This design was run with a modified .lib file in place of the original IHP SG13G2 PDK's. Gate delays, capacitances and power were changed (see the excerpt below), so these are not the results of the original IHP SG13G2. The PDK's .lef, .gds and wire RC files are unchanged.

--- src/rtl/foc_pkg.sv ---
// rtl/foc_pkg.sv - shared types, widths and saturating helpers for the FOC PI scheduler
package foc_pkg;

    localparam int N_DEF = 10;
    localparam int F_DEF = 9;
    localparam int ACC_W = N_DEF + 2;

    typedef enum logic [2:0] {
        IDLE,
        LOAD,
        MUL_P,
        MUL_I,
        SUM,
        AW,
        STORE,
        DONE
    } pi_state_e;

    typedef enum logic [1:0] {
        LOOP_SPEED = 2'd0,
        LOOP_ID    = 2'd1,
        LOOP_IQ    = 2'd2
    } loop_e;

    // Integrator width for a given data width: two guard bits above N.
    function automatic int acc_width(input int n);
        return n + 2;
    endfunction

    // Saturate a wide signed value to a w-bit two's complement range.
    function automatic longint sat_w(input longint x, input int w);
        longint hi;
        longint lo;
        hi = (longint'(1) <<< (w - 1)) - longint'(1);
        lo = -hi - longint'(1);
        if (x > hi) begin
            return hi;
        end else if (x < lo) begin
            return lo;
        end
        return x;
    endfunction

    // Symmetric clamp to +/-lim; a negative limit collapses to zero.
    function automatic longint clamp_lim(input longint x, input longint lim);
        longint l;
        l = (lim < longint'(0)) ? longint'(0) : lim;
        if (x > l) begin
            return l;
        end else if (x < -l) begin
            return -l;
        end
        return x;
    endfunction

endpackage

--- src/rtl/pi_scheduler_if.sv ---
// rtl/pi_scheduler_if.sv - control-tick, setpoint/gain and result bundle of the PI scheduler
//
// master: drives tick, refs, measurements, gains, limits; reads results/status.
// slave : the scheduler itself.
interface pi_scheduler_if #(
    parameter int N = 10
);
    logic                ctrl_tick;
    logic signed [N-1:0] speed_ref;
    logic signed [N-1:0] speed_meas;
    logic signed [N-1:0] id_ref;
    logic signed [N-1:0] id_meas;
    logic signed [N-1:0] iq_meas;
    logic signed [N-1:0] kp_speed;
    logic signed [N-1:0] ki_speed;
    logic signed [N-1:0] kaw_speed;
    logic signed [N-1:0] kp_id;
    logic signed [N-1:0] ki_id;
    logic signed [N-1:0] kaw_id;
    logic signed [N-1:0] kp_iq;
    logic signed [N-1:0] ki_iq;
    logic signed [N-1:0] kaw_iq;
    logic signed [N-1:0] speed_lim;
    logic signed [N-1:0] i_lim;
    logic signed [N-1:0] iq_ref;
    logic signed [N-1:0] vd;
    logic signed [N-1:0] vq;
    logic                busy;
    logic                done;
    logic                overrun;

    modport master (
        output ctrl_tick, speed_ref, speed_meas, id_ref, id_meas, iq_meas,
               kp_speed, ki_speed, kaw_speed, kp_id, ki_id, kaw_id,
               kp_iq, ki_iq, kaw_iq, speed_lim, i_lim,
        input  iq_ref, vd, vq, busy, done, overrun
    );

    modport slave (
        input  ctrl_tick, speed_ref, speed_meas, id_ref, id_meas, iq_meas,
               kp_speed, ki_speed, kaw_speed, kp_id, ki_id, kaw_id,
               kp_iq, ki_iq, kaw_iq, speed_lim, i_lim,
        output iq_ref, vd, vq, busy, done, overrun
    );
endinterface

--- src/rtl/pi_mac.sv ---
// rtl/pi_mac.sv - shared registered multiplier: y = sat_ACC((a*b) >>> F), one cycle latency
//
// Ports: clk, rst (sync, active-high); a (N-bit gain), b (AW_W-bit operand);
//        y (AW_W-bit saturated, floored product, registered).
module pi_mac
    import foc_pkg::*;
#(
    parameter int N    = 10,
    parameter int F    = 9,
    parameter int AW_W = N + 2
) (
    input  logic                   clk,
    input  logic                   rst,
    input  logic signed [N-1:0]    a,
    input  logic signed [AW_W-1:0] b,
    output logic signed [AW_W-1:0] y
);
    localparam int PW = N + AW_W;

    logic signed [PW-1:0]   prod;
    logic signed [AW_W-1:0] y_d;
    logic signed [AW_W-1:0] y_q;

    always_comb begin
        prod = PW'(a) * PW'(b);
        // >>> on a signed product floors toward minus infinity.
        y_d  = AW_W'(sat_w(longint'(prod >>> F), AW_W));
    end

    always_ff @(posedge clk) begin
        if (rst) begin
            y_q <= '0;
        end else begin
            y_q <= y_d;
        end
    end

    assign y = y_q;

endmodule

--- src/rtl/pi_scheduler.sv ---
// rtl/pi_scheduler.sv - time-multiplexed PI engine for the speed, d- and q-current loops
//
// Ports: clk, rst (sync, active-high); bus (pi_scheduler_if.slave) carrying
//        ctrl_tick, refs/meas, kp/ki/kaw gains, speed_lim/i_lim, and the
//        registered results iq_ref, vd, vq, busy, done, overrun.
// Build option FOC_PI_ANTIWINDUP_EN: adds the AW state (back-calculation,
//        6 cycles per loop); without it the integrator is clamped to +/-lim
//        and each loop takes 5 cycles.
module pi_scheduler
    import foc_pkg::*;
#(
    parameter int N = 10,
    parameter int F = 9
) (
    input  logic          clk,
    input  logic          rst,
    pi_scheduler_if.slave bus
);
    localparam int AW_W = acc_width(N);

    pi_state_e state_q, state_d;
    loop_e     loop_q, loop_d;
    logic      busy_q, busy_d, done_q, done_d, overrun_q, overrun_d;

    // Snapshot of the inputs taken when a tick is accepted.
    logic signed [N-1:0] speed_ref_q, speed_ref_d, id_ref_q, id_ref_d;
    logic signed [N-1:0] meas_q[3], meas_d[3];
    logic signed [N-1:0] kp_q[3], kp_d[3];
    logic signed [N-1:0] ki_q[3], ki_d[3];
    logic signed [N-1:0] lim_q[3], lim_d[3];
`ifdef FOC_PI_ANTIWINDUP_EN
    logic signed [N-1:0] kaw_q[3], kaw_d[3];
`else
    logic unused_kaw;
    assign unused_kaw = ^{bus.kaw_speed, bus.kaw_id, bus.kaw_iq};
`endif

    logic signed [N-1:0]    out_q[3], out_d[3];
    logic signed [AW_W-1:0] acc_q[3], acc_d[3];
    logic signed [N-1:0]    err_q, err_d;
    logic signed [AW_W-1:0] p_q, p_d, raw_q, raw_d;

    logic signed [N-1:0]    cur_ref;
    logic signed [N-1:0]    sat_out;
    logic signed [AW_W-1:0] acc_new;
`ifdef FOC_PI_ANTIWINDUP_EN
    logic signed [AW_W-1:0] aw_diff;
`endif
    logic signed [N-1:0]    mac_a;
    logic signed [AW_W-1:0] mac_b, mac_y;

    pi_mac #(.N(N), .F(F), .AW_W(AW_W)) u_mac (
        .clk (clk),
        .rst (rst),
        .a   (mac_a),
        .b   (mac_b),
        .y   (mac_y)
    );

    // Per-loop datapath values derived from the current loop's registers.
    always_comb begin
        case (loop_q)
            LOOP_SPEED: cur_ref = speed_ref_q;
            LOOP_ID:    cur_ref = id_ref_q;
            // Cascade: q-loop follows the iq_ref just written by the speed loop.
            default:    cur_ref = out_q[LOOP_SPEED];
        endcase
        sat_out = N'(clamp_lim(longint'(raw_q), longint'(lim_q[loop_q])));
        // mac_y holds the ki term in SUM and the kaw term in STORE.
        acc_new = AW_W'(sat_w(longint'(acc_q[loop_q]) + longint'(mac_y), AW_W));
`ifdef FOC_PI_ANTIWINDUP_EN
        aw_diff = AW_W'(sat_w(longint'(sat_out) - longint'(raw_q), AW_W));
`else
        acc_new = AW_W'(clamp_lim(longint'(acc_new), longint'(lim_q[loop_q])));
`endif
    end

    // Multiplier operands are presented one state ahead of where the result is used.
    always_comb begin
        mac_a = '0;
        mac_b = '0;
        case (state_q)
            MUL_P: begin
                mac_a = kp_q[loop_q];
                mac_b = AW_W'(err_q);
            end
            MUL_I: begin
                mac_a = ki_q[loop_q];
                mac_b = AW_W'(err_q);
            end
`ifdef FOC_PI_ANTIWINDUP_EN
            AW: begin
                mac_a = kaw_q[loop_q];
                mac_b = aw_diff;
            end
`endif
            default: ;
        endcase
    end

    always_comb begin
        state_d     = state_q;
        loop_d      = loop_q;
        busy_d      = busy_q;
        done_d      = 1'b0;
        overrun_d   = overrun_q;
        speed_ref_d = speed_ref_q;
        id_ref_d    = id_ref_q;
        meas_d      = meas_q;
        kp_d        = kp_q;
        ki_d        = ki_q;
        lim_d       = lim_q;
`ifdef FOC_PI_ANTIWINDUP_EN
        kaw_d       = kaw_q;
`endif
        out_d       = out_q;
        acc_d       = acc_q;
        err_d       = err_q;
        p_d         = p_q;
        raw_d       = raw_q;

        if (bus.ctrl_tick && (state_q != IDLE)) begin
            overrun_d = 1'b1;
        end

        case (state_q)
            IDLE: begin
                if (bus.ctrl_tick) begin
                    speed_ref_d        = bus.speed_ref;
                    id_ref_d           = bus.id_ref;
                    meas_d[LOOP_SPEED] = bus.speed_meas;
                    meas_d[LOOP_ID]    = bus.id_meas;
                    meas_d[LOOP_IQ]    = bus.iq_meas;
                    kp_d[LOOP_SPEED]   = bus.kp_speed;
                    kp_d[LOOP_ID]      = bus.kp_id;
                    kp_d[LOOP_IQ]      = bus.kp_iq;
                    ki_d[LOOP_SPEED]   = bus.ki_speed;
                    ki_d[LOOP_ID]      = bus.ki_id;
                    ki_d[LOOP_IQ]      = bus.ki_iq;
`ifdef FOC_PI_ANTIWINDUP_EN
                    kaw_d[LOOP_SPEED]  = bus.kaw_speed;
                    kaw_d[LOOP_ID]     = bus.kaw_id;
                    kaw_d[LOOP_IQ]     = bus.kaw_iq;
`endif
                    lim_d[LOOP_SPEED]  = bus.speed_lim;
                    lim_d[LOOP_ID]     = bus.i_lim;
                    lim_d[LOOP_IQ]     = bus.i_lim;
                    loop_d             = LOOP_SPEED;
                    busy_d             = 1'b1;
                    state_d            = LOAD;
                end
            end
            LOAD: begin
                err_d   = N'(sat_w(longint'(cur_ref) - longint'(meas_q[loop_q]), N));
                state_d = MUL_P;
            end
            MUL_P: begin
                state_d = MUL_I;
            end
            MUL_I: begin
                p_d     = mac_y;
                state_d = SUM;
            end
            SUM: begin
                acc_d[loop_q] = acc_new;
                raw_d         = AW_W'(sat_w(longint'(p_q) + longint'(acc_new), AW_W));
`ifdef FOC_PI_ANTIWINDUP_EN
                state_d       = AW;
`else
                state_d       = STORE;
`endif
            end
            AW: begin
                state_d = STORE;
            end
            STORE: begin
                out_d[loop_q] = sat_out;
`ifdef FOC_PI_ANTIWINDUP_EN
                acc_d[loop_q] = acc_new;
`endif
                case (loop_q)
                    LOOP_SPEED: begin
                        loop_d  = LOOP_ID;
                        state_d = LOAD;
                    end
                    LOOP_ID: begin
                        loop_d  = LOOP_IQ;
                        state_d = LOAD;
                    end
                    default: begin
                        busy_d  = 1'b0;
                        done_d  = 1'b1;
                        state_d = DONE;
                    end
                endcase
            end
            DONE: begin
                state_d = IDLE;
            end
            default: begin
                state_d = IDLE;
            end
        endcase
    end

    always_ff @(posedge clk) begin
        if (rst) begin
            state_q     <= IDLE;
            loop_q      <= LOOP_SPEED;
            busy_q      <= 1'b0;
            done_q      <= 1'b0;
            overrun_q   <= 1'b0;
            speed_ref_q <= '0;
            id_ref_q    <= '0;
            meas_q      <= '{default: '0};
            kp_q        <= '{default: '0};
            ki_q        <= '{default: '0};
            lim_q       <= '{default: '0};
`ifdef FOC_PI_ANTIWINDUP_EN
            kaw_q       <= '{default: '0};
`endif
            out_q       <= '{default: '0};
            acc_q       <= '{default: '0};
            err_q       <= '0;
            p_q         <= '0;
            raw_q       <= '0;
        end else begin
            state_q     <= state_d;
            loop_q      <= loop_d;
            busy_q      <= busy_d;
            done_q      <= done_d;
            overrun_q   <= overrun_d;
            speed_ref_q <= speed_ref_d;
            id_ref_q    <= id_ref_d;
            meas_q      <= meas_d;
            kp_q        <= kp_d;
            ki_q        <= ki_d;
            lim_q       <= lim_d;
`ifdef FOC_PI_ANTIWINDUP_EN
            kaw_q       <= kaw_d;
`endif
            out_q       <= out_d;
            acc_q       <= acc_d;
            err_q       <= err_d;
            p_q         <= p_d;
            raw_q       <= raw_d;
        end
    end

    assign bus.iq_ref  = out_q[LOOP_SPEED];
    assign bus.vd      = out_q[LOOP_ID];
    assign bus.vq      = out_q[LOOP_IQ];
    assign bus.busy    = busy_q;
    assign bus.done    = done_q;
    assign bus.overrun = overrun_q;

endmodule

--- src/flat_wrapper.sv ---
// flat-port wrapper written by rule: the top's interface ports become plain ports
module pi_scheduler_flat import foc_pkg::*;
#(
    parameter int N = 10,
    parameter int F = 9
)
  (clk, rst, bus_ctrl_tick, bus_speed_ref, bus_speed_meas, bus_id_ref, bus_id_meas, bus_iq_meas, bus_kp_speed, bus_ki_speed, bus_kaw_speed, bus_kp_id, bus_ki_id, bus_kaw_id, bus_kp_iq, bus_ki_iq, bus_kaw_iq, bus_speed_lim, bus_i_lim, bus_iq_ref, bus_vd, bus_vq, bus_busy, bus_done, bus_overrun);
  pi_scheduler_if #(.N(N)) bus_i ();
  input  logic clk;
  input  logic rst;
  input wire logic [$bits(bus_i.ctrl_tick)-1:0] bus_ctrl_tick;
  input wire logic [$bits(bus_i.speed_ref)-1:0] bus_speed_ref;
  input wire logic [$bits(bus_i.speed_meas)-1:0] bus_speed_meas;
  input wire logic [$bits(bus_i.id_ref)-1:0] bus_id_ref;
  input wire logic [$bits(bus_i.id_meas)-1:0] bus_id_meas;
  input wire logic [$bits(bus_i.iq_meas)-1:0] bus_iq_meas;
  input wire logic [$bits(bus_i.kp_speed)-1:0] bus_kp_speed;
  input wire logic [$bits(bus_i.ki_speed)-1:0] bus_ki_speed;
  input wire logic [$bits(bus_i.kaw_speed)-1:0] bus_kaw_speed;
  input wire logic [$bits(bus_i.kp_id)-1:0] bus_kp_id;
  input wire logic [$bits(bus_i.ki_id)-1:0] bus_ki_id;
  input wire logic [$bits(bus_i.kaw_id)-1:0] bus_kaw_id;
  input wire logic [$bits(bus_i.kp_iq)-1:0] bus_kp_iq;
  input wire logic [$bits(bus_i.ki_iq)-1:0] bus_ki_iq;
  input wire logic [$bits(bus_i.kaw_iq)-1:0] bus_kaw_iq;
  input wire logic [$bits(bus_i.speed_lim)-1:0] bus_speed_lim;
  input wire logic [$bits(bus_i.i_lim)-1:0] bus_i_lim;
  output wire logic [$bits(bus_i.iq_ref)-1:0] bus_iq_ref;
  output wire logic [$bits(bus_i.vd)-1:0] bus_vd;
  output wire logic [$bits(bus_i.vq)-1:0] bus_vq;
  output wire logic [$bits(bus_i.busy)-1:0] bus_busy;
  output wire logic [$bits(bus_i.done)-1:0] bus_done;
  output wire logic [$bits(bus_i.overrun)-1:0] bus_overrun;
  assign bus_i.ctrl_tick = bus_ctrl_tick;
  assign bus_i.speed_ref = bus_speed_ref;
  assign bus_i.speed_meas = bus_speed_meas;
  assign bus_i.id_ref = bus_id_ref;
  assign bus_i.id_meas = bus_id_meas;
  assign bus_i.iq_meas = bus_iq_meas;
  assign bus_i.kp_speed = bus_kp_speed;
  assign bus_i.ki_speed = bus_ki_speed;
  assign bus_i.kaw_speed = bus_kaw_speed;
  assign bus_i.kp_id = bus_kp_id;
  assign bus_i.ki_id = bus_ki_id;
  assign bus_i.kaw_id = bus_kaw_id;
  assign bus_i.kp_iq = bus_kp_iq;
  assign bus_i.ki_iq = bus_ki_iq;
  assign bus_i.kaw_iq = bus_kaw_iq;
  assign bus_i.speed_lim = bus_speed_lim;
  assign bus_i.i_lim = bus_i_lim;
  assign bus_iq_ref = bus_i.iq_ref;
  assign bus_vd = bus_i.vd;
  assign bus_vq = bus_i.vq;
  assign bus_busy = bus_i.busy;
  assign bus_done = bus_i.done;
  assign bus_overrun = bus_i.overrun;
  pi_scheduler #(.N(N), .F(F)) u_core (.clk(clk), .rst(rst), .bus(bus_i));
endmodule
--- config.mk ---
export PLATFORM = ihp-sg13g2
export DESIGN_NAME = pi_scheduler_flat
export DESIGN_NICKNAME = d
export VERILOG_FILES = /design/src/rtl/foc_pkg.sv /design/src/rtl/pi_scheduler_if.sv /design/src/rtl/pi_mac.sv /design/src/rtl/pi_scheduler.sv /design/src/flat_wrapper.sv
export SDC_FILE = /design/constraint.sdc
export NUM_CORES = 1
export LEC_CHECK = 0
export BUFFER_PORTS_ARGS = -buffer_cell sg13g2_buf_2
export CAP_MARGIN = 15
export CELL_PAD_IN_SITES_DETAIL_PLACEMENT = 0
export CELL_PAD_IN_SITES_GLOBAL_PLACEMENT = 1
export CORE_AREA = 25 25 316 319
export DETAILED_ROUTE_END_ITERATION = 6
export DIE_AREA = 0 0 341 344
export LIB_FILES = /design/modified/sg13g2_stdcell_typ_1p20V_25C.lib
export PLACE_DENSITY_LB_ADDON = 0.15
export REMOVE_ABC_BUFFERS = 1
export SYNTH_ARGS = -nofsm -noshare
export SYNTH_HDL_FRONTEND = slang
export SYNTH_SLANG_ARGS = --single-unit
--- constraint.sdc ---
create_clock -name clk -period 3.2 [get_ports clk]
set_input_delay 0.32 -clock clk [delete_from_list [all_inputs] [get_ports clk]]
set_output_delay 0.32 -clock clk [all_outputs]
set_load 0.02 [all_outputs]
--- ihp-sg13g2_excerpts/config.mk ---
# Excerpt of ihp-sg13g2/config.mk
# A value set with ?= is a default, which the design's own settings replace.
export DONT_USE_CELLS += \
sg13g2_lgcp_1 \
sg13g2_sighold \
sg13g2_slgcp_1 \
sg13g2_dfrbp_2
export IO_PLACER_V ?= Metal2
export IO_PLACER_H ?= Metal3
export MIN_ROUTING_LAYER    ?= Metal2
export MAX_ROUTING_LAYER    ?= Metal5
--- ihp-sg13g2_excerpts/tech.lef ---
# Excerpt of ihp-sg13g2/lef/sg13g2_tech.lef
LAYER Metal1
  TYPE ROUTING ;
  DIRECTION HORIZONTAL ;
  PITCH 0.42 ;
  WIDTH 0.16 ;
END Metal1
LAYER Metal2
  TYPE ROUTING ;
  DIRECTION VERTICAL ;
  PITCH 0.48 ;
  WIDTH 0.20 ;
END Metal2
LAYER Metal3
  TYPE ROUTING ;
  DIRECTION HORIZONTAL ;
  PITCH 0.42 ;
  WIDTH 0.20 ;
END Metal3
LAYER Metal4
  TYPE ROUTING ;
  DIRECTION VERTICAL ;
  PITCH 0.48 ;
  WIDTH 0.20 ;
END Metal4
LAYER Metal5
  TYPE ROUTING ;
  DIRECTION HORIZONTAL ;
  PITCH 0.42 ;
  WIDTH 0.20 ;
END Metal5
# Excerpt of ihp-sg13g2/lef/sg13g2_stdcell.lef
SITE CoreSite
  CLASS CORE ;
  SIZE 0.48 BY 3.78 ;
END CoreSite
--- ihp-sg13g2_excerpts/setRC.tcl ---
# Excerpt of ihp-sg13g2/setRC.tcl
# kohm/um and pF/um, for estimates until the routed wires are extracted.
set_layer_rc -layer Metal2 -resistance 2.53519E-03 -capacitance 1.69121E-04
set_layer_rc -layer Metal3 -resistance 1.54329E-03 -capacitance 1.82832E-04
set_layer_rc -layer Metal4 -resistance 6.31424E-04 -capacitance 1.66454E-04
set_layer_rc -layer Metal5 -resistance 6.84051E-04 -capacitance 8.57431E-05
set_wire_rc -signal -resistance 2.07259E-03 -capacitance 1.73072E-04
set_wire_rc -clock -resistance 2.48603E-03 -capacitance 1.44812E-04
--- ihp-sg13g2_excerpts/modified/cells.lib ---
/* Modified .lib (not the original IHP SG13G2 values) */
/* An excerpt, not the whole library; the values are the modified ones that the flow read. It holds,
   for a selection of cell families, the type with the most instances after synthesis of the first
   run. Some cells of the worst setup path after layout of the first run are included. Some of that
   path's arcs have their delay table, with only the index points near the path's slews and loads.
   Of an arc's conditions, only those that set its delay on the path are kept. Further tables are
   examples, with their first few index points only. Everything else is left out. */
/* /design/modified/sg13g2_stdcell_typ_1p20V_25C.lib (modified) */
library (sg13g2_stdcell_typ_1p20V_25C) {
  delay_model : table_lookup;
  capacitive_load_unit (1,pf);
  leakage_power_unit : "1pW";
  time_unit : "1ns";
  voltage_unit : "1V";
  nom_voltage : 1.2;
  power_lut_template (POWER_7x7ds1) {
    variable_1 : input_transition_time;
    variable_2 : total_output_net_capacitance;
  }
  lu_table_template (TIMING_DELAY_7x7ds1) {
    variable_1 : input_net_transition;
    variable_2 : total_output_net_capacitance;
  }
  power_lut_template (passive_POWER_7x1ds1) {
    variable_1 : input_transition_time;
  }
  cell (sg13g2_a21oi_1) {
    area : 9.072;
    cell_leakage_power : 74.41;
    pin (Y) {
      direction : "output";
      function : "!((A1*A2)+B1)";
      internal_power () {
        related_pin : "B1";
        rise_power (POWER_7x7ds1) {
          index_1 ("0.0186, 0.0966, 0.174");
          index_2 ("0.001, 0.0234");
          values ( \
            "0.00321898, 0.00386123", \
            "0.00313366, 0.00350401", \
            "0.0033547, 0.00339413" \
          );
        }
      }
    }
    pin (A1) {
      direction : "input";
      capacitance : 0.00316462;
      rise_capacitance : 0.00313522;
      fall_capacitance : 0.00319402;
    }
    pin (A2) {
      direction : "input";
      capacitance : 0.00320196;
      rise_capacitance : 0.00325061;
      fall_capacitance : 0.00315332;
    }
    pin (B1) {
      direction : "input";
      capacitance : 0.0030222;
      rise_capacitance : 0.00309624;
      fall_capacitance : 0.00294818;
    }
  }
  cell (sg13g2_a221oi_1) {
    area : 14.5152;
    pin (Y) {
      direction : "output";
      function : "!((A1*A2)+(B1*B2)+C1)";
      timing () {
        related_pin : "B2";
        timing_sense : negative_unate;
        timing_type : combinational;
        when : "(A1 * !A2 * B1 * !C1)";
        cell_rise (TIMING_DELAY_7x7ds1) {
          index_1 ("0.0186, 0.0966");
          index_2 ("0.001, 0.0234, 0.039");
          values ( \
            "0.110556, 0.316107, 0.457478", \
            "0.140355, 0.347718, 0.489431" \
          );
        }
      }
    }
    pin (A1) {
      direction : "input";
      capacitance : 0.00311488;
      rise_capacitance : 0.00308831;
      fall_capacitance : 0.00314144;
    }
    pin (A2) {
      direction : "input";
      capacitance : 0.00315259;
      rise_capacitance : 0.0032033;
      fall_capacitance : 0.0031019;
    }
    pin (B1) {
      direction : "input";
      capacitance : 0.00307076;
      rise_capacitance : 0.00306202;
      fall_capacitance : 0.00307949;
    }
    pin (B2) {
      direction : "input";
      capacitance : 0.00317162;
      rise_capacitance : 0.00323951;
      fall_capacitance : 0.00310374;
    }
    pin (C1) {
      direction : "input";
      capacitance : 0.0029987;
      rise_capacitance : 0.00308004;
      fall_capacitance : 0.00291735;
    }
  }
  cell (sg13g2_and2_1) {
    area : 9.072;
    cell_leakage_power : 107.336;
    pin (X) {
      direction : "output";
      function : "(A*B)";
    }
    pin (A) {
      direction : "input";
      capacitance : 0.00231373;
      rise_capacitance : 0.00231538;
      fall_capacitance : 0.00231207;
    }
    pin (B) {
      direction : "input";
      capacitance : 0.00230787;
      rise_capacitance : 0.00235644;
      fall_capacitance : 0.00225929;
    }
  }
  cell (sg13g2_and4_1) {
    area : 14.5152;
    pin (X) {
      direction : "output";
      function : "(A*B*C*D)";
      timing () {
        related_pin : "A";
        timing_sense : positive_unate;
        timing_type : combinational;
        cell_fall (TIMING_DELAY_7x7ds1) {
          index_1 ("0.0966, 0.174");
          index_2 ("0.001, 0.0234");
          values ( \
            "0.0665201, 0.105573", \
            "0.0817534, 0.122069" \
          );
        }
      }
    }
    pin (A) {
      direction : "input";
      capacitance : 0.00215649;
      rise_capacitance : 0.00214432;
      fall_capacitance : 0.00216866;
    }
    pin (B) {
      direction : "input";
      capacitance : 0.00227117;
      rise_capacitance : 0.00230254;
      fall_capacitance : 0.00223979;
    }
    pin (C) {
      direction : "input";
      capacitance : 0.00226698;
      rise_capacitance : 0.00230682;
      fall_capacitance : 0.00222714;
    }
    pin (D) {
      direction : "input";
      capacitance : 0.00227423;
      rise_capacitance : 0.00232266;
      fall_capacitance : 0.00222579;
    }
  }
  cell (sg13g2_buf_1) {
    area : 7.2576;
    cell_leakage_power : 75.0156;
    pin (X) {
      direction : "output";
      function : "A";
    }
    pin (A) {
      direction : "input";
      capacitance : 0.00194652;
      rise_capacitance : 0.00197175;
      fall_capacitance : 0.00192128;
    }
  }
  cell (sg13g2_buf_2) {
    area : 9.072;
    pin (X) {
      direction : "output";
      function : "A";
      timing () {
        related_pin : "A";
        timing_sense : positive_unate;
        timing_type : combinational;
        cell_rise (TIMING_DELAY_7x7ds1) {
          index_1 ("0.0186, 0.0966, 0.174, 0.3294");
          index_2 ("0.001, 0.0468, 0.078");
          values ( \
            "0.0470974, 0.10601, 0.142772", \
            "0.0785471, 0.138367, 0.17509", \
            "0.0988957, 0.15996, 0.196739", \
            "0.128345, 0.192962, 0.229142" \
          );
        }
      }
    }
    pin (A) {
      direction : "input";
      capacitance : 0.00225256;
      rise_capacitance : 0.00229018;
      fall_capacitance : 0.00221495;
    }
  }
  cell (sg13g2_dfrbpq_1) {
    area : 48.9888;
    cell_leakage_power : 321.625;
    pin (Q) {
      direction : "output";
      function : "IQ";
    }
    pin (CLK) {
      direction : "input";
      capacitance : 0.0026312;
      rise_capacitance : 0.00282088;
      fall_capacitance : 0.00240989;
      internal_power () {
        rise_power (passive_POWER_7x1ds1) {
          index_1 ("0.0186, 0.0966");
          values ( \
            "0.0152446, 0.0147115" \
          );
        }
      }
    }
    pin (D) {
      direction : "input";
      capacitance : 0.00134864;
      rise_capacitance : 0.00133905;
      fall_capacitance : 0.00135823;
    }
    pin (RESET_B) {
      direction : "input";
      capacitance : 0.00483233;
      rise_capacitance : 0.00484176;
      fall_capacitance : 0.00482446;
    }
    ff (IQ,IQN) {
      clear : "RESET_B'";
      clocked_on : "CLK";
      next_state : "D";
    }
  }
  cell (sg13g2_dfrbpq_2) {
    area : 50.8032;
    pin (Q) {
      direction : "output";
      function : "IQ";
      timing () {
        related_pin : "CLK";
        timing_sense : non_unate;
        timing_type : rising_edge;
        cell_rise (TIMING_DELAY_7x7ds1) {
          index_1 ("0.0186, 0.0966, 0.174");
          index_2 ("0.001, 0.0468");
          values ( \
            "0.20265, 0.289486", \
            "0.248084, 0.33491", \
            "0.279165, 0.365972" \
          );
        }
      }
    }
    pin (CLK) {
      direction : "input";
      capacitance : 0.00264011;
      rise_capacitance : 0.00283012;
      fall_capacitance : 0.00241842;
    }
    pin (D) {
      direction : "input";
      capacitance : 0.00135212;
      rise_capacitance : 0.00134266;
      fall_capacitance : 0.00136158;
    }
    pin (RESET_B) {
      direction : "input";
      capacitance : 0.00487418;
      rise_capacitance : 0.00488403;
      fall_capacitance : 0.00486599;
    }
    ff (IQ,IQN) {
      clear : "RESET_B'";
      clocked_on : "CLK";
      next_state : "D";
    }
  }
  cell (sg13g2_inv_1) {
    area : 5.4432;
    cell_leakage_power : 39.062;
    pin (Y) {
      direction : "output";
      function : "!(A)";
      timing () {
        related_pin : "A";
        timing_sense : negative_unate;
        timing_type : combinational;
        cell_rise (TIMING_DELAY_7x7ds1) {
          index_1 ("0.0186, 0.0966");
          index_2 ("0.001, 0.0234, 0.039");
          values ( \
            "0.01748, 0.0721624, 0.108916", \
            "0.0338584, 0.108272, 0.146491" \
          );
        }
      }
    }
    pin (A) {
      direction : "input";
      capacitance : 0.0030395;
      rise_capacitance : 0.00309435;
      fall_capacitance : 0.00298465;
    }
  }
  cell (sg13g2_mux2_1) {
    area : 18.144;
    cell_leakage_power : 187.218;
    pin (X) {
      direction : "output";
      function : "(!S*A0)+(S*A1)";
      timing () {
        related_pin : "S";
        timing_sense : negative_unate;
        timing_type : combinational;
        when : "(A0 * !A1)";
        cell_fall (TIMING_DELAY_7x7ds1) {
          index_1 ("0.0186, 0.0966");
          index_2 ("0.001, 0.0234");
          values ( \
            "0.0956388, 0.141232", \
            "0.118674, 0.164218" \
          );
        }
      }
    }
    pin (A0) {
      direction : "input";
      capacitance : 0.00319763;
      rise_capacitance : 0.00324646;
      fall_capacitance : 0.00314879;
    }
    pin (A1) {
      direction : "input";
      capacitance : 0.0033173;
      rise_capacitance : 0.00336594;
      fall_capacitance : 0.00326867;
    }
    pin (S) {
      direction : "input";
      capacitance : 0.00580786;
      rise_capacitance : 0.00586108;
      fall_capacitance : 0.00575463;
    }
  }
  cell (sg13g2_nand2_1) {
    area : 7.2576;
    cell_leakage_power : 57.6844;
    pin (Y) {
      direction : "output";
      function : "!(A*B)";
      internal_power () {
        related_pin : "B";
        rise_power (POWER_7x7ds1) {
          index_1 ("0.0186, 0.0966");
          index_2 ("0.001, 0.0234, 0.039");
          values ( \
            "0.00322249, 0.00346623, 0.00342545", \
            "0.00297048, 0.00324134, 0.00324993" \
          );
        }
      }
    }
    pin (A) {
      direction : "input";
      capacitance : 0.00259734;
      rise_capacitance : 0.00263488;
      fall_capacitance : 0.0025598;
    }
    pin (B) {
      direction : "input";
      capacitance : 0.00268031;
      rise_capacitance : 0.00278643;
      fall_capacitance : 0.00257418;
    }
  }
  cell (sg13g2_nand4_1) {
    area : 10.8864;
    pin (Y) {
      direction : "output";
      function : "!(A*B*C*D)";
      timing () {
        related_pin : "A";
        timing_sense : negative_unate;
        timing_type : combinational;
        cell_fall (TIMING_DELAY_7x7ds1) {
          index_1 ("0.0186, 0.0966, 0.174");
          index_2 ("0.001, 0.0234");
          values ( \
            "0.058285, 0.240934", \
            "0.0849495, 0.274891", \
            "0.103737, 0.3088" \
          );
        }
      }
    }
    pin (A) {
      direction : "input";
      capacitance : 0.00258393;
      rise_capacitance : 0.00261222;
      fall_capacitance : 0.00255562;
    }
    pin (B) {
      direction : "input";
      capacitance : 0.00270931;
      rise_capacitance : 0.00279628;
      fall_capacitance : 0.00262232;
    }
    pin (C) {
      direction : "input";
      capacitance : 0.00272616;
      rise_capacitance : 0.00282458;
      fall_capacitance : 0.00262775;
    }
    pin (D) {
      direction : "input";
      capacitance : 0.00269941;
      rise_capacitance : 0.00280914;
      fall_capacitance : 0.00258968;
    }
  }
  cell (sg13g2_nor2_1) {
    area : 7.2576;
    cell_leakage_power : 40.6325;
    pin (Y) {
      direction : "output";
      function : "!(A+B)";
    }
    pin (A) {
      direction : "input";
      capacitance : 0.00383126;
      rise_capacitance : 0.00379535;
      fall_capacitance : 0.00386717;
    }
    pin (B) {
      direction : "input";
      capacitance : 0.00367802;
      rise_capacitance : 0.00377089;
      fall_capacitance : 0.00358513;
    }
  }
  cell (sg13g2_nor4_2) {
    area : 21.7728;
    pin (Y) {
      direction : "output";
      function : "!(A+B+C+D)";
      timing () {
        related_pin : "A";
        timing_sense : negative_unate;
        timing_type : combinational;
        cell_fall (TIMING_DELAY_7x7ds1) {
          index_1 ("0.0186, 0.0966");
          index_2 ("0.001, 0.0468");
          values ( \
            "0.0207261, 0.0631366", \
            "0.0460421, 0.098982" \
          );
        }
      }
    }
    pin (A) {
      direction : "input";
      capacitance : 0.00725619;
      rise_capacitance : 0.00717236;
      fall_capacitance : 0.00734;
    }
    pin (B) {
      direction : "input";
      capacitance : 0.00720362;
      rise_capacitance : 0.00718176;
      fall_capacitance : 0.00722547;
    }
    pin (C) {
      direction : "input";
      capacitance : 0.0071468;
      rise_capacitance : 0.00718219;
      fall_capacitance : 0.0071114;
    }
    pin (D) {
      direction : "input";
      capacitance : 0.0069728;
      rise_capacitance : 0.00720554;
      fall_capacitance : 0.00674007;
    }
  }
  cell (sg13g2_o21ai_1) {
    area : 9.072;
    cell_leakage_power : 60.7872;
    pin (Y) {
      direction : "output";
      function : "!((A1+A2)*B1)";
      timing () {
        related_pin : "A2";
        timing_sense : negative_unate;
        timing_type : combinational;
        cell_rise (TIMING_DELAY_7x7ds1) {
          index_1 ("0.0186, 0.0966, 0.174");
          index_2 ("0.001, 0.0234, 0.039");
          values ( \
            "0.068426, 0.253146, 0.378771", \
            "0.10284, 0.294831, 0.420868", \
            "0.126994, 0.33555, 0.4621" \
          );
        }
      }
    }
    pin (A1) {
      direction : "input";
      capacitance : 0.00424815;
      rise_capacitance : 0.00436487;
      fall_capacitance : 0.00413144;
    }
    pin (A2) {
      direction : "input";
      capacitance : 0.00420916;
      rise_capacitance : 0.0044447;
      fall_capacitance : 0.00397361;
    }
    pin (B1) {
      direction : "input";
      capacitance : 0.00404413;
      rise_capacitance : 0.00415752;
      fall_capacitance : 0.00393075;
    }
  }
  cell (sg13g2_or2_1) {
    area : 9.072;
    pin (X) {
      direction : "output";
      function : "(A+B)";
      timing () {
        related_pin : "B";
        timing_sense : positive_unate;
        timing_type : combinational;
        cell_rise (TIMING_DELAY_7x7ds1) {
          index_1 ("0.0186, 0.0966");
          index_2 ("0.001, 0.0234, 0.039");
          values ( \
            "0.0370554, 0.0836494, 0.11441", \
            "0.0613189, 0.108408, 0.139273" \
          );
        }
      }
    }
    pin (A) {
      direction : "input";
      capacitance : 0.00224656;
      rise_capacitance : 0.00223796;
      fall_capacitance : 0.00225515;
    }
    pin (B) {
      direction : "input";
      capacitance : 0.00209038;
      rise_capacitance : 0.00213755;
      fall_capacitance : 0.0020432;
    }
  }
  cell (sg13g2_or3_1) {
    area : 12.7008;
    cell_leakage_power : 95.0999;
    pin (X) {
      direction : "output";
      function : "(A+B+C)";
    }
    pin (A) {
      direction : "input";
      capacitance : 0.00236075;
      rise_capacitance : 0.00237038;
      fall_capacitance : 0.00235113;
    }
    pin (B) {
      direction : "input";
      capacitance : 0.00230014;
      rise_capacitance : 0.00233359;
      fall_capacitance : 0.0022667;
    }
    pin (C) {
      direction : "input";
      capacitance : 0.0021868;
      rise_capacitance : 0.00227444;
      fall_capacitance : 0.00209917;
    }
  }
  cell (sg13g2_tiehi) {
    area : 7.2576;
    cell_leakage_power : 34.259;
    pin (L_HI) {
      direction : "output";
      function : "1";
    }
  }
  cell (sg13g2_xnor2_1) {
    area : 14.5152;
    cell_leakage_power : 103.227;
    pin (Y) {
      direction : "output";
      function : "!(A^B)";
      timing () {
        related_pin : "B";
        timing_sense : positive_unate;
        timing_type : combinational;
        when : "A";
        cell_rise (TIMING_DELAY_7x7ds1) {
          index_1 ("0.0186, 0.0966, 0.174");
          index_2 ("0.001, 0.0234");
          values ( \
            "0.0850899, 0.16862", \
            "0.125414, 0.210828", \
            "0.152099, 0.23863" \
          );
        }
      }
    }
    pin (A) {
      direction : "input";
      capacitance : 0.00489096;
      rise_capacitance : 0.00491983;
      fall_capacitance : 0.00486208;
    }
    pin (B) {
      direction : "input";
      capacitance : 0.00442683;
      rise_capacitance : 0.00444536;
      fall_capacitance : 0.0044083;
    }
  }
}
# results with the modified .lib
==> Yosys cells after proc, flatten, opt, wreduce, memory -nomap -nowiden <==
Cells that the tools add are included.
{ "totals": {"input_bits": 163, "ff_bits": 250, "output_inout_bits": 33} }
{ "classes": {"mux": 67, "n_bitwise": 2, "n_addsub": 4, "eq_ne": 11, "reduce_logical": 13, "n_lt_le_gt_ge": 15, "mul": 1} }
{ "op_table": {"columns": ["op", "count"], "rows": [
  ["$mux W12", 16],
  ["$mux W10", 15],
  ["$gt A12 B64 Y1", 2],
  ["$lt A12 B64 Y1", 2],
  ["$bmux W10 S2", 4],
  ["$mux W64", 1],
  ["$neg A64 Y64", 1],
  ["$pmux W10 S2", 2],
  ["$gt A13 B12 Y1 const B", 3],
  ["$lt A13 B12 Y1 const B", 3],
  ["$bwmux W36", 1],
  ["$bwmux W30", 1],
  ["$add A12 B12 Y13", 2],
  ["$bmux W12 S2", 1],
  ["$demux W12 S2", 1],
  ["$mul A10 B12 Y22", 1],
  ["$pmux W3 S7", 1],
  ["$demux W10 S2", 1],
  ["$mux W1", 17],
  ["$eq A3 B3 Y1 const B", 4],
  ["$gt A11 B10 Y1 const B", 1],
  ["$lt A11 B10 Y1 const B", 1],
  ["$sub A10 B10 Y11", 1],
  ["$lt A10 B1 Y1 const B", 1],
  ["21 further kinds", 30]
]} }

==> Depth between registers and ports, before layout <==
Gate-level depths: netlist of the first run.
{ "logic_depth": {"word_depth": 19, "depth_mapped": 35} }

==> Cells and area by module <==
A second synthesis of the first run with hierarchy kept.
{ "hier_totals": {"hier_cells": 3030, "area_unflattened_um2": 38580.5} }
{ "by_module_without_submodules": {"columns": ["module", "instances", "cells_per_inst", "area_each_um2", "seq_area_each_um2"], "rows": [
  ["pi_scheduler", 1, 1917, 26808.1, 11365.4],
  ["pi_mac", 1, 1113, 11772.4, 587.9]
]} }

==> Worst setup path before layout of the first run <==
No wires, ideal clock.
{ "synth_path": {"path_kind": "register to register", "from": "reg u_core.loop_q[1]", "to": "reg u_core.u_mac.y_q[9] (netlist: u_core.u_mac.y[9])", "required_ps": 3054, "path_slack_ps": -330, "path_stages_with_launch": 29, "period_less_slack_ps": 3530, "t_arrival_ps": 3384, "path_buffers": 6, "path_cell_list": "dfrbpq_1 buf_8 nor2b_2 buf_8 buf_8 a221oi_1 buf_2 nor4_1 xnor2_1 xnor2_1 xor2_1 xor2_1 o21ai_1 buf_2 xnor2_1 xnor2_1 xor2_1 xnor2_1 a221oi_1 nor4_1 a21o_1 nor3_2 nand4_1 and4_1 buf_4 a21o_1 o21ai_1 xnor2_1 nor2_1"} }
{ "synth_between": {"elab_chain_cells": 10, "word_cells_on_any_way": 15, "classes_between": "mul (1); order compare (2); mux (11); bitwise (1)"} }
{ "synth_lines": {"columns": ["item", "line_no", "rtl"], "rows": [
  ["from (decl)", "pi_scheduler.sv:22", "loop_e loop_q, loop_d;"],
  ["from (signal assigned)", "pi_scheduler.sv:229", "loop_q <= loop_d;"],
  ["$not A2 Y3 (implied by the code) *", "pi_scheduler.sv:84, pi_scheduler.sv:88", null],
  ["$bmux W10 S2 (on tied branches)", "pi_scheduler.sv:88, pi_scheduler.sv:84", null],
  ["$mux W10 (on tied branches) (2 in a row)", "pi_scheduler.sv:88, pi_scheduler.sv:84", null],
  ["$pmux W10 S2 *", "pi_scheduler.sv:82", "case (state_q)"],
  ["$mul A10 B12 Y22 *", "pi_mac.sv:25", "prod = PW'(a) * PW'(b);"],
  ["$lt A13 B12 Y1", "foc_pkg.sv:38", "end else if (x < lo) begin"],
  ["$mux W1", "foc_pkg.sv:38", null],
  ["$mux W1", "foc_pkg.sv:36", "if (x > hi) begin"],
  ["$mux W12 *", "foc_pkg.sv:41", "return x;"],
  ["to (signal assigned)", "pi_mac.sv:34", "y_q <= y_d;"],
  ["to (decl)", "pi_mac.sv:22", "logic signed [AW_W-1:0] y_q;"]
]} }
Mark *: on every way between the ends. The rest lies on a longest branch, timed or not. The select of a mux whose other input is x is not followed.
A chain may end at the register's enable or synchronous reset.

==> Worst setup path after layout of the first run <==
{ "layout_path": {"from": "reg u_core.loop_q[0]", "to": "reg u_core.u_mac.y_q[9] (netlist: u_core.u_mac.y[9])"} }
Same word-level chain as after synthesis.

==> Use of the excerpt's cells after synthesis of the first run <==
{ "synth_cell_usage": {"columns": ["lib_cell", "count", "total_area_um2"], "rows": [
  ["nand2_1", 508, 3686.9],
  ["a21oi_1", 303, 2748.8],
  ["nor2_1", 285, 2068.4],
  ["buf_1", 252, 1828.9],
  ["dfrbpq_1", 242, 11855.3],
  ["xnor2_1", 168, 2438.6],
  ["o21ai_1", 147, 1333.6],
  ["and2_1", 82, 743.9],
  ["a221oi_1", 74, 1074.1],
  ["mux2_1", 58, 1052.4],
  ["inv_1", 49, 266.7],
  ["buf_2", 43, 390.1],
  ["or3_1", 36, 457.2],
  ["or2_1", 30, 272.2],
  ["nand4_1", 26, 283.0],
  ["and4_1", 7, 101.6],
  ["nor4_2", 1, 21.8],
  ["tiehi", 1, 7.3],
  ["other types (19)", 489, 5475.9],
  ["total", 2801, 36106.6]
]} }

==> Cell delays on the worst setup path of the routed design of the first run <==
Extracted parasitics: loads include the wires, and delays are computed at the effective capacitance, not at the whole load.
{ "layout_path_start": {"path_kind": "register to register", "launch_clock_arrival_ns": 0.2004} }
{ "layout_path_arcs": {"columns": ["lib_cell", "pins", "edges", "input_wire_delay_ns", "input_slew_ns", "load_cap_pF", "cell_delay_ns", "out_arrival_ns"], "rows": [
  ["dfrbpq_2", "CLK -> Q", "rise -> rise", 0.0000, 0.0199, 0.0223, 0.2437, 0.4441],
  ["buf_8", "A -> X", "rise -> rise", 0.0002, 0.0691, 0.0477, 0.0825, 0.5268],
  ["buf_2", "A -> X", "rise -> rise", 0.0004, 0.0316, 0.0145, 0.0697, 0.5968],
  ["mux2_1", "S -> X", "rise -> fall", 0.0001, 0.0337, 0.0043, 0.1068, 0.7037],
  ["a221oi_1", "B1 -> Y", "fall -> rise", 0.0000, 0.0266, 0.0036, 0.1252, 0.8289],
  ["buf_2", "A -> X", "rise -> rise", 0.0000, 0.1167, 0.0649, 0.1640, 0.9930],
  ["buf_1", "A -> X", "rise -> rise", 0.0017, 0.1162, 0.0216, 0.1252, 1.1200],
  ["or2_1", "B -> X", "rise -> rise", 0.0002, 0.0805, 0.0121, 0.0795, 1.1996],
  ["nor2_1", "A -> Y", "rise -> fall", 0.0001, 0.0414, 0.0053, 0.0328, 1.2326],
  ["xnor2_1", "A -> Y", "fall -> fall", 0.0000, 0.0361, 0.0053, 0.1221, 1.3546],
  ["xnor2_1", "A -> Y", "fall -> fall", 0.0000, 0.0660, 0.0134, 0.1830, 1.5377],
  ["xnor2_1", "A -> Y", "fall -> fall", 0.0001, 0.1232, 0.0086, 0.1845, 1.7223],
  ["[7 not listed]", null, null, null, null, null, null, null],
  ["nor2_1", "B -> Y", "rise -> fall", 0.0000, 0.0364, 0.0065, 0.0306, 2.5654],
  ["a21o_1", "B1 -> X", "fall -> fall", 0.0000, 0.0249, 0.0083, 0.1171, 2.6825],
  ["a221oi_1", "B2 -> Y", "fall -> rise", 0.0001, 0.0427, 0.0043, 0.1503, 2.8329],
  ["buf_2", "A -> X", "rise -> rise", 0.0000, 0.1259, 0.0203, 0.1114, 2.9444],
  ["nor4_2", "A -> Y", "rise -> fall", 0.0004, 0.0455, 0.0092, 0.0377, 2.9824],
  ["nor3_2", "A -> Y", "fall -> rise", 0.0001, 0.0366, 0.0116, 0.0922, 3.0748],
  ["nand4_1", "A -> Y", "rise -> fall", 0.0002, 0.0795, 0.0034, 0.0989, 3.1739],
  ["and4_1", "A -> X", "fall -> fall", 0.0000, 0.1011, 0.0110, 0.0849, 3.2588],
  ["buf_2", "A -> X", "fall -> fall", 0.0001, 0.0315, 0.0074, 0.0635, 3.3224],
  ["o21ai_1", "A2 -> Y", "fall -> rise", 0.0000, 0.0208, 0.0076, 0.1237, 3.4462],
  ["xnor2_1", "B -> Y", "rise -> rise", 0.0001, 0.1255, 0.0054, 0.1523, 3.5986],
  ["nor2_1", "B -> Y", "rise -> fall", 0.0001, 0.1107, 0.0022, 0.0373, 3.6359]
]} }
{ "layout_capture": {"t_arrival_ns": 3.6359, "required_ns": 3.2617, "path_slack_ns": -0.3743} }

# results with the modified .lib
==> results of run 1 <==
[cell type report]
cell class,instances,area share
tie cells,242,0.0361
clock buffers,42,0.0391
multi-input cells,2185,0.453
flip-flops and latches,242,0.244
repair buffers,1322,0.222
inverters,51,0.00589
[power breakdown]
group          total [W]  switching [W]  internal, W
Clock            0.00402       0.000886      0.00313
Combinational    0.00247        0.00114      0.00133
Sequential       0.00603      0.0000694      0.00596
[worst max-delay path, delay by kind of cell (launching register included)]
family	cells	cell delay, ns
mux	1	0.11
simple gates	8	0.49
flops	1	0.24
compound gates	5	0.71
buf+inv	10	0.91
xor+xnor	6	0.95
[registers in the layout, summed over array words and instances, names as in the netlist, 2 cells and up]
name                flops
u_core.err_q           10
u_core.speed_ref_q     10
u_core.acc_q           30
u_core.meas_q          30
u_core.bus.vd          10
u_core.ki_q            30
u_core.bus.vq          10
u_core.state_q          3
u_core.lim_q           20
u_core.bus.iq_ref      10
u_core.id_ref_q        10
u_core.loop_q           2
u_core.raw_q           12
u_core.kp_q            30
u_core.u_mac.y         11
u_core.p_q             11
[routing by layer]
metal,vias up,share of wire
Metal3,694,0.41
Metal5,-,0
Metal1,12000,-
Metal2,10400,0.54
Metal4,0,0.051
[metrics by stage]
| stage | util | cells | setup TNS [ns] |
|---|---|---|---|
| global route | 0.576 | 4084 | -19.38 |
| CTS | 0.559 | 4021 | -9.98 |
| detailed placement | 0.523 | 3888 | -15.43 |
| floorplan | - | 2720 | -122.82 |
| global placement | 0.523 | 3888 | -13.22 |
| finish | 0.576 | 4084 | -8.65 |
[cells in the final DEF, fill, tap and decap left out, types with 10 or more instances in the layout]
| cell | n |
|---|---|
| a21o_1 | 56 |
| a21oi_1 | 255 |
| a21oi_2 | 50 |
| a221oi_1 | 74 |
| a22oi_1 | 48 |
| and2_1 | 77 |
| and3_1 | 11 |
| buf_1 | 910 |
| buf_16 | 44 |
| buf_2 | 375 |
| buf_4 | 10 |
| buf_8 | 25 |
| dfrbpq_1 | 240 |
| inv_1 | 48 |
| mux2_1 | 55 |
| nand2_1 | 490 |
| nand2_2 | 20 |
| nand2b_1 | 29 |
| nand3_1 | 55 |
| nand4_1 | 26 |
| nor2_1 | 261 |
| nor2_2 | 29 |
| nor2b_1 | 21 |
| nor3_1 | 88 |
| nor3_2 | 42 |
| nor4_1 | 22 |
| nor4_2 | 10 |
| o21ai_1 | 147 |
| or2_1 | 30 |
| or3_1 | 36 |
| tiehi | 242 |
| xnor2_1 | 168 |
| xor2_1 | 50 |
[how the worst max path moves through the flow]
stage | start | endpoint | slack, ns | cells after the start
floorplan | u_core.loop_q[0] | u_core.raw_q[7] | -2.19 | 21
global placement | u_core.loop_q[1] | u_core.raw_q[8] | -0.44 | 29
detailed placement | u_core.loop_q[0] | u_core.raw_q[8] | -0.54 | 32
CTS | u_core.loop_q[0] | u_core.u_mac.y[9] | -0.32 | 29
global route | u_core.loop_q[0] | u_core.u_mac.y[9] | -0.63 | 30
finish | u_core.loop_q[0] | u_core.u_mac.y[9] | -0.37 | 30
[logic make-up after synthesis]
kind of cell	Yosys count	synth area share
flip-flops	242	0.328
buffers and inverters	373	0.0826
multiplexers	58	0.0291
XOR/XNOR	218	0.0876
AO/OA/AOI/OAI	632	0.178
AND/OR/NAND/NOR	1277	0.294
other	1	0.000201
[cell usage after synthesis, drive strengths merged (11+ instances only)]
master	n
a21o	58
a21oi	305
a221oi	74
a22oi	48
and2	82
and3	11
buf	322
dfrbpq	242
inv	51
mux2	58
nand2	510
nand2b	29
nand3	55
nand4	26
nor2	290
nor2b	26
nor3	130
nor4	32
o21ai	147
or2	30
or3	36
xnor2	168
xor2	50
[timing repair]
action,CTS,global route
setup buffers,92,72
endpoints found under the setup margin,48,70
gates cloned,0,0
gates resized for setup,79,182
pin swaps,114,153
==> flow_metrics.tcl, run 1 <==
set metrics [dict create \
    seqCellArea_um2 11900 \
    postCtsHoldBufs 0 \
    end_kind "register" \
    grt_max_degree 9 \
    design_area_um2 48700 \
    die_x_um 341 \
    multi_input_area_um2 22100 \
    drive_gt1_frac 0.154 \
    placementRows 77 \
    place_area_um2 44200 \
    hpwlAfterDp_um 79600 \
    avgRoutedWirePerCell_um 23.6 \
    finalHoldViolations 0 \
    grt.busiest_layer "Metal2" \
    drv_slew 0 \
    synth-seq-cells 242 \
    fmax_mhz 280 \
    use_metal4 0.00374 \
    hold_path.class "input port to register" \
    cts.clk_slew.worst_paths_ns 0.02 \
    netlist.area_leader.share 0.328 \
    cts-root-buf "buf_16" \
    antenna_found_initial 0 \
    slowest_delay_ns 0.24 \
    syn-instance-count 2801 \
    cts-buffers-inserted 40 \
    power_density_nw_per_um2 257 \
    start_util 0.427 \
    insertion_delay_ns 0.21 \
    dr_wl_metal3_um 39000 \
    rsz0062_at_grt "true" \
    synth_top_flop_cell "dfrbpq_1" \
    criticalPathCategory "register to register" \
    period_minus_slack_ns 3.57 \
    status "finished, violations left" \
    clock_skew_ns 0.00593 \
    cts_max_level 3 \
    grt-ovfl-total 0 \
    coreArea_um2 84500 \
    path_common_cell "buf_2" \
    num_io_pins 196 \
    whs_ns 0.286 \
    r2r_setup_slack_ns -0.37 \
    max_cap_violations 0 \
    slew-limit-headroom 0.785 \
    yosys.cell_types.count 37 \
    p_total_w 0.0125 \
    drc 0 \
    vdd.ir_drop.worst_uv 15800 \
    reg2reg_depth 30 \
    place_ws_ns -0.543 \
    num_vias 23000 \
    r2r-start "u_core.loop_q[0]" \
    grt_use_metal2 0.272 \
    fp.dieH_um 344 \
    grt_pass1_wl_um 148000 \
    finalSetupViolations 45 \
    routed_wl_um 96400 \
    arrival_ns 3.64 \
    min_path_cells 3 \
    critPathSlowestCell "dfrbpq_2" \
    use_metal3 0.155 \
    yosysTopAreaCell "dfrbpq_1" \
    yosys_warnings 1 \
    dr.pass1.iters 5 \
    startpoint_type "register" \
    failed_checks "setup timing" \
    drtAntennaViolNets 0 \
    syn_area_um2 36100 \
    grt_use_total 0.105 \
    clk_path_buf_depth 3 \
    synthTopCellsByArea "dfrbpq_1, nand2_1, a21oi_1" \
    hold_path_end "u_core.lim_q[22]" \
    routabilityCongestion 0.511 \
    fin_nets 4247 \
    fill_cells 4852 \
    fin_ws_ns -0.374 \
    reg2reg_to "u_core.u_mac.y[9]" \
    synth.avg_cell_area_um2 12.9 \
    leakage_nw 1500 \
    seq_area_frac_synth 0.328 \
    routed_via_density 5.64 \
    dr_wl_metal4_um 4880 \
    cts.sinks 242 \
    crit_required_ns 3.26 \
    worstHoldStart "bus_speed_lim[2]" \
    crit_path_max_fanout 8 \
    metal2_length_um 52500 \
    drv_fanout 0 \
    tritoncts "done" \
    area_delta_synth_final_pct 34.9 \
    drt_iter0_drc 1451 \
    antenna_cells 0 \
    fin_crit_sh 1.12 \
    worst_pin_slew_ns 0.538 \
    num_tap_cells 0 \
    portBuffers 165 \
    dieArea_um2 117000 \
    grt_pass1_vias 22700 \
]
Power figures use the tool's default switching activity.
==> inputs of run 2 (changes only) <==
- ABC_AREA: default -> 1
- CORE_AREA: 25 25 316 319 -> 25 25 308 311
- DIE_AREA: 0 0 341 344 -> 0 0 333 336
- SETUP_SLACK_MARGIN: default -> 0.4
# results with the modified .lib
==> run 2 against run 1 <==
Effect of this change:
- the run still ends with setup timing unresolved
- wire length is 19% lower
- synthesized area fell by 7.7%
- cell count down 7.5%
- die area shrank 4.6%
- register-to-register slack better by 0.15 ns
- largest power group unchanged
- via count decreased by 18%
- total power up 6.6%
- critical path depth rose by 23
- global-route usage shrank 1.8 points
- combinational power rose by 20%
- synthesized cell count fell by 6.6%
- count of clock-buffer cells in the layout unchanged
==> flow_metrics.tcl, run 2 <==
set metrics [dict create \
    status "finished, violations left" \
    failed_checks "setup timing" \
    cts-root-buf "buf_16" \
    startpoint_type "register" \
    fin_nets 3938 \
    routed_via_density 5.03 \
    finalHoldViolations 0 \
    die_x_um 333 \
    use_metal3 0.138 \
    finalSetupViolations 11 \
    num_io_pins 196 \
    synth_compound_area_frac 0.0937 \
    criticalPathCategory "register to register" \
    drtAntennaViolNets 0 \
    hold_path.class "input port to register" \
    intPower_w 0.0110 \
    slew-limit-headroom 0.846 \
    dr.pass1.iters 5 \
    drv_slew 0 \
    num_tap_cells 0 \
    crit_path_max_fanout 5 \
    yosysTopAreaCell "dfrbpq_1" \
    synthTopCellsByCount "nor2_1, dfrbpq_1, nor3_1, inv_1, a21oi_1" \
    fin_ws_ns -0.222 \
    grt_pass1_vias 18800 \
    grt_use_total 0.0863 \
    synth-seq-cells 242 \
    area_delta_synth_final_pct 34.4 \
    yosys.cell_types.count 37 \
    crit_path_start "u_core.loop_q[0]" \
    synthTopCellsByArea "dfrbpq_1, nor2_1, nor3_1" \
    worst_pin_slew_ns 0.387 \
    max_cap_violations 0 \
    power_density_nw_per_um2 298 \
    path_common_cell "nor2_2" \
    antenna_cells 0 \
    switchingPower_w 0.00234 \
    synth_top_flop_cell "dfrbpq_1" \
    cts.sinks 242 \
    drc 0 \
    routabilityCongestion 0.509 \
    start_util 0.417 \
    syn-instance-count 2615 \
    synth-xor-area-share 0.0475 \
    netlist.area_leader.share 0.356 \
    p_total_w 0.0133 \
    final_common_cell "nor2_1" \
    crit_required_ns 3.26 \
    grt_use_metal2 0.215 \
    fp.dieH_um 336 \
    end_kind "register" \
    leakage_nw 1430 \
    clk_path_buf_depth 3 \
    placementRows 75 \
    drt_iter0_drc 828 \
    grt.busiest_layer "Metal2" \
    vdd.ir_drop.worst_uv 16000 \
    grt_max_degree 9 \
    fin_crit_sh 1.07 \
    drive_gt1_frac 0.242 \
    num_vias 19000 \
    rsz0062_at_grt "true" \
    design_area_um2 44800 \
    r2r_setup_slack_ns -0.22 \
    use_metal4 0 \
    portBuffers 165 \
    dieArea_um2 112000 \
    synth_comb_area_leader "simple AND/OR/NAND/NOR gates" \
    worstHoldStart "bus_id_meas[6]" \
    cts.clk_slew.worst_paths_ns 0.02 \
    comb_power_share 0.222 \
    finalSetupTns_ns -1.14 \
    cts-buffers-inserted 40 \
    yosysMostFrequentCell "nor2_1" \
    antenna_found_initial 0 \
    r2r-start "u_core.loop_q[0]" \
    p_sw_frac 0.175 \
    tritoncts "done" \
    slowest_delay_ns 0.22 \
    insertion_delay_ns 0.21 \
    yosys_warnings 1 \
    synth_mux_area_frac 0 \
    place_area_um2 38900 \
    grt-ovfl-total 0 \
    min_path_cells 3 \
    critPathSlowestCell "dfrbpq_2" \
    synth.avg_cell_area_um2 12.7 \
    period_minus_slack_ns 3.42 \
    seq_area_frac_synth 0.356 \
    cts_max_level 3 \
    synth-simple-area-share 0.388 \
    coreArea_um2 80000 \
    grt_pass1_wl_um 117000 \
    hpwlAfterDp_um 61000 \
    mostFrequentLayoutCells "nor2_1, buf_1, buf_2, nor2_2, tiehi" \
    clock_skew_ns 0.00493 \
    arrival_ns 3.48 \
    seqPwrFrac 0.476 \
    syn_area_um2 33300 \
    drv_fanout 0 \
    avgRoutedWirePerCell_um 20.6 \
    fmax_mhz 292 \
    p_clk_frac 0.303 \
    routed_wl_um 77700 \
    reg2reg_depth 53 \
]
[run 2: logic make-up (layout without fill, tap and decap cells)]
kind of cell / count (synthesis) / in the layout
AND/OR/NAND/NOR: 1588 / 1588
AO/OA/AOI/OAI: 302 / 302
other: 1 / 242
buffers and inverters: 373 / 1293
flip-flops: 242 / 242
XOR/XNOR: 109 / 109
[run 2: layer usage]
layer	wire, um	share of wire
Metal2	42900	0.55
Metal3	32900	0.42
Metal4	1770	0.023
Metal5	50	0.00064
[run 2: layout make-up]
type                            count  area, um^2
Fill cell                        4812       35200
Timing Repair Buffer             1033        8800
Clock buffer                       42        1910
Inverter                          217        1350
Tie cell                          242        1760
Sequential cell                   242       11900
Multi-Input combinational cell   1999       19100
Clock inverter                      1        5.44
[run 2: repair_timing]
action                                  CTS  global route
gates resized for setup                 140           388
cloned                                    0             0
endpoints found under the setup margin   60            77
setup buffers                            94           124
pin swaps                                68           183
hold buffers                              0             0
[run 2: path summary, 6_finish.rpt]
check / to
worst min register to register: u_core.ki_q[18]
worst max register to register: u_core.u_mac.y[10]
worst max-delay path: u_core.u_mac.y[10]
worst min-delay path: u_core.meas_q[16]
[run 2: metrics by stage]
step           hold WS, ns  instances  setup WS (ns)   util
6_report             0.275       3776         -0.222  0.560
4_1_cts              0.237       3652        -0.0435  0.527
3_5_place_dp         0.326       3515         -0.242  0.486
5_1_grt              0.239       3776         -0.512  0.560
3_3_place_gp         0.322       3515         -0.178  0.486
2_1_floorplan        0.308       2700          -2.23      -
[run 2: power groups by stage]
| stage | registers, W | clock network, W | logic, W |
|---|---|---|---|
| after floorplan | 0.00634 | 0 | 0.00156 |
| after global placement | 0.00637 | 0 | 0.00222 |
| after detailed placement | 0.00638 | 0 | 0.00225 |
| after CTS | 0.00634 | 0.00407 | 0.00243 |
| after global routing | 0.00637 | 0.00419 | 0.00320 |
| final | 0.00634 | 0.00404 | 0.00296 |
[run 2: worst max-delay path: cells and delay by family (launching register included)]
kind                   cells  cell delay [ns]
AO/OA/AOI/OAI              3             0.20
flip-flops                 1             0.22
buffers and inverters     16             1.02
AND/OR/NAND/NOR           33             1.71
XOR/XNOR                   1             0.11
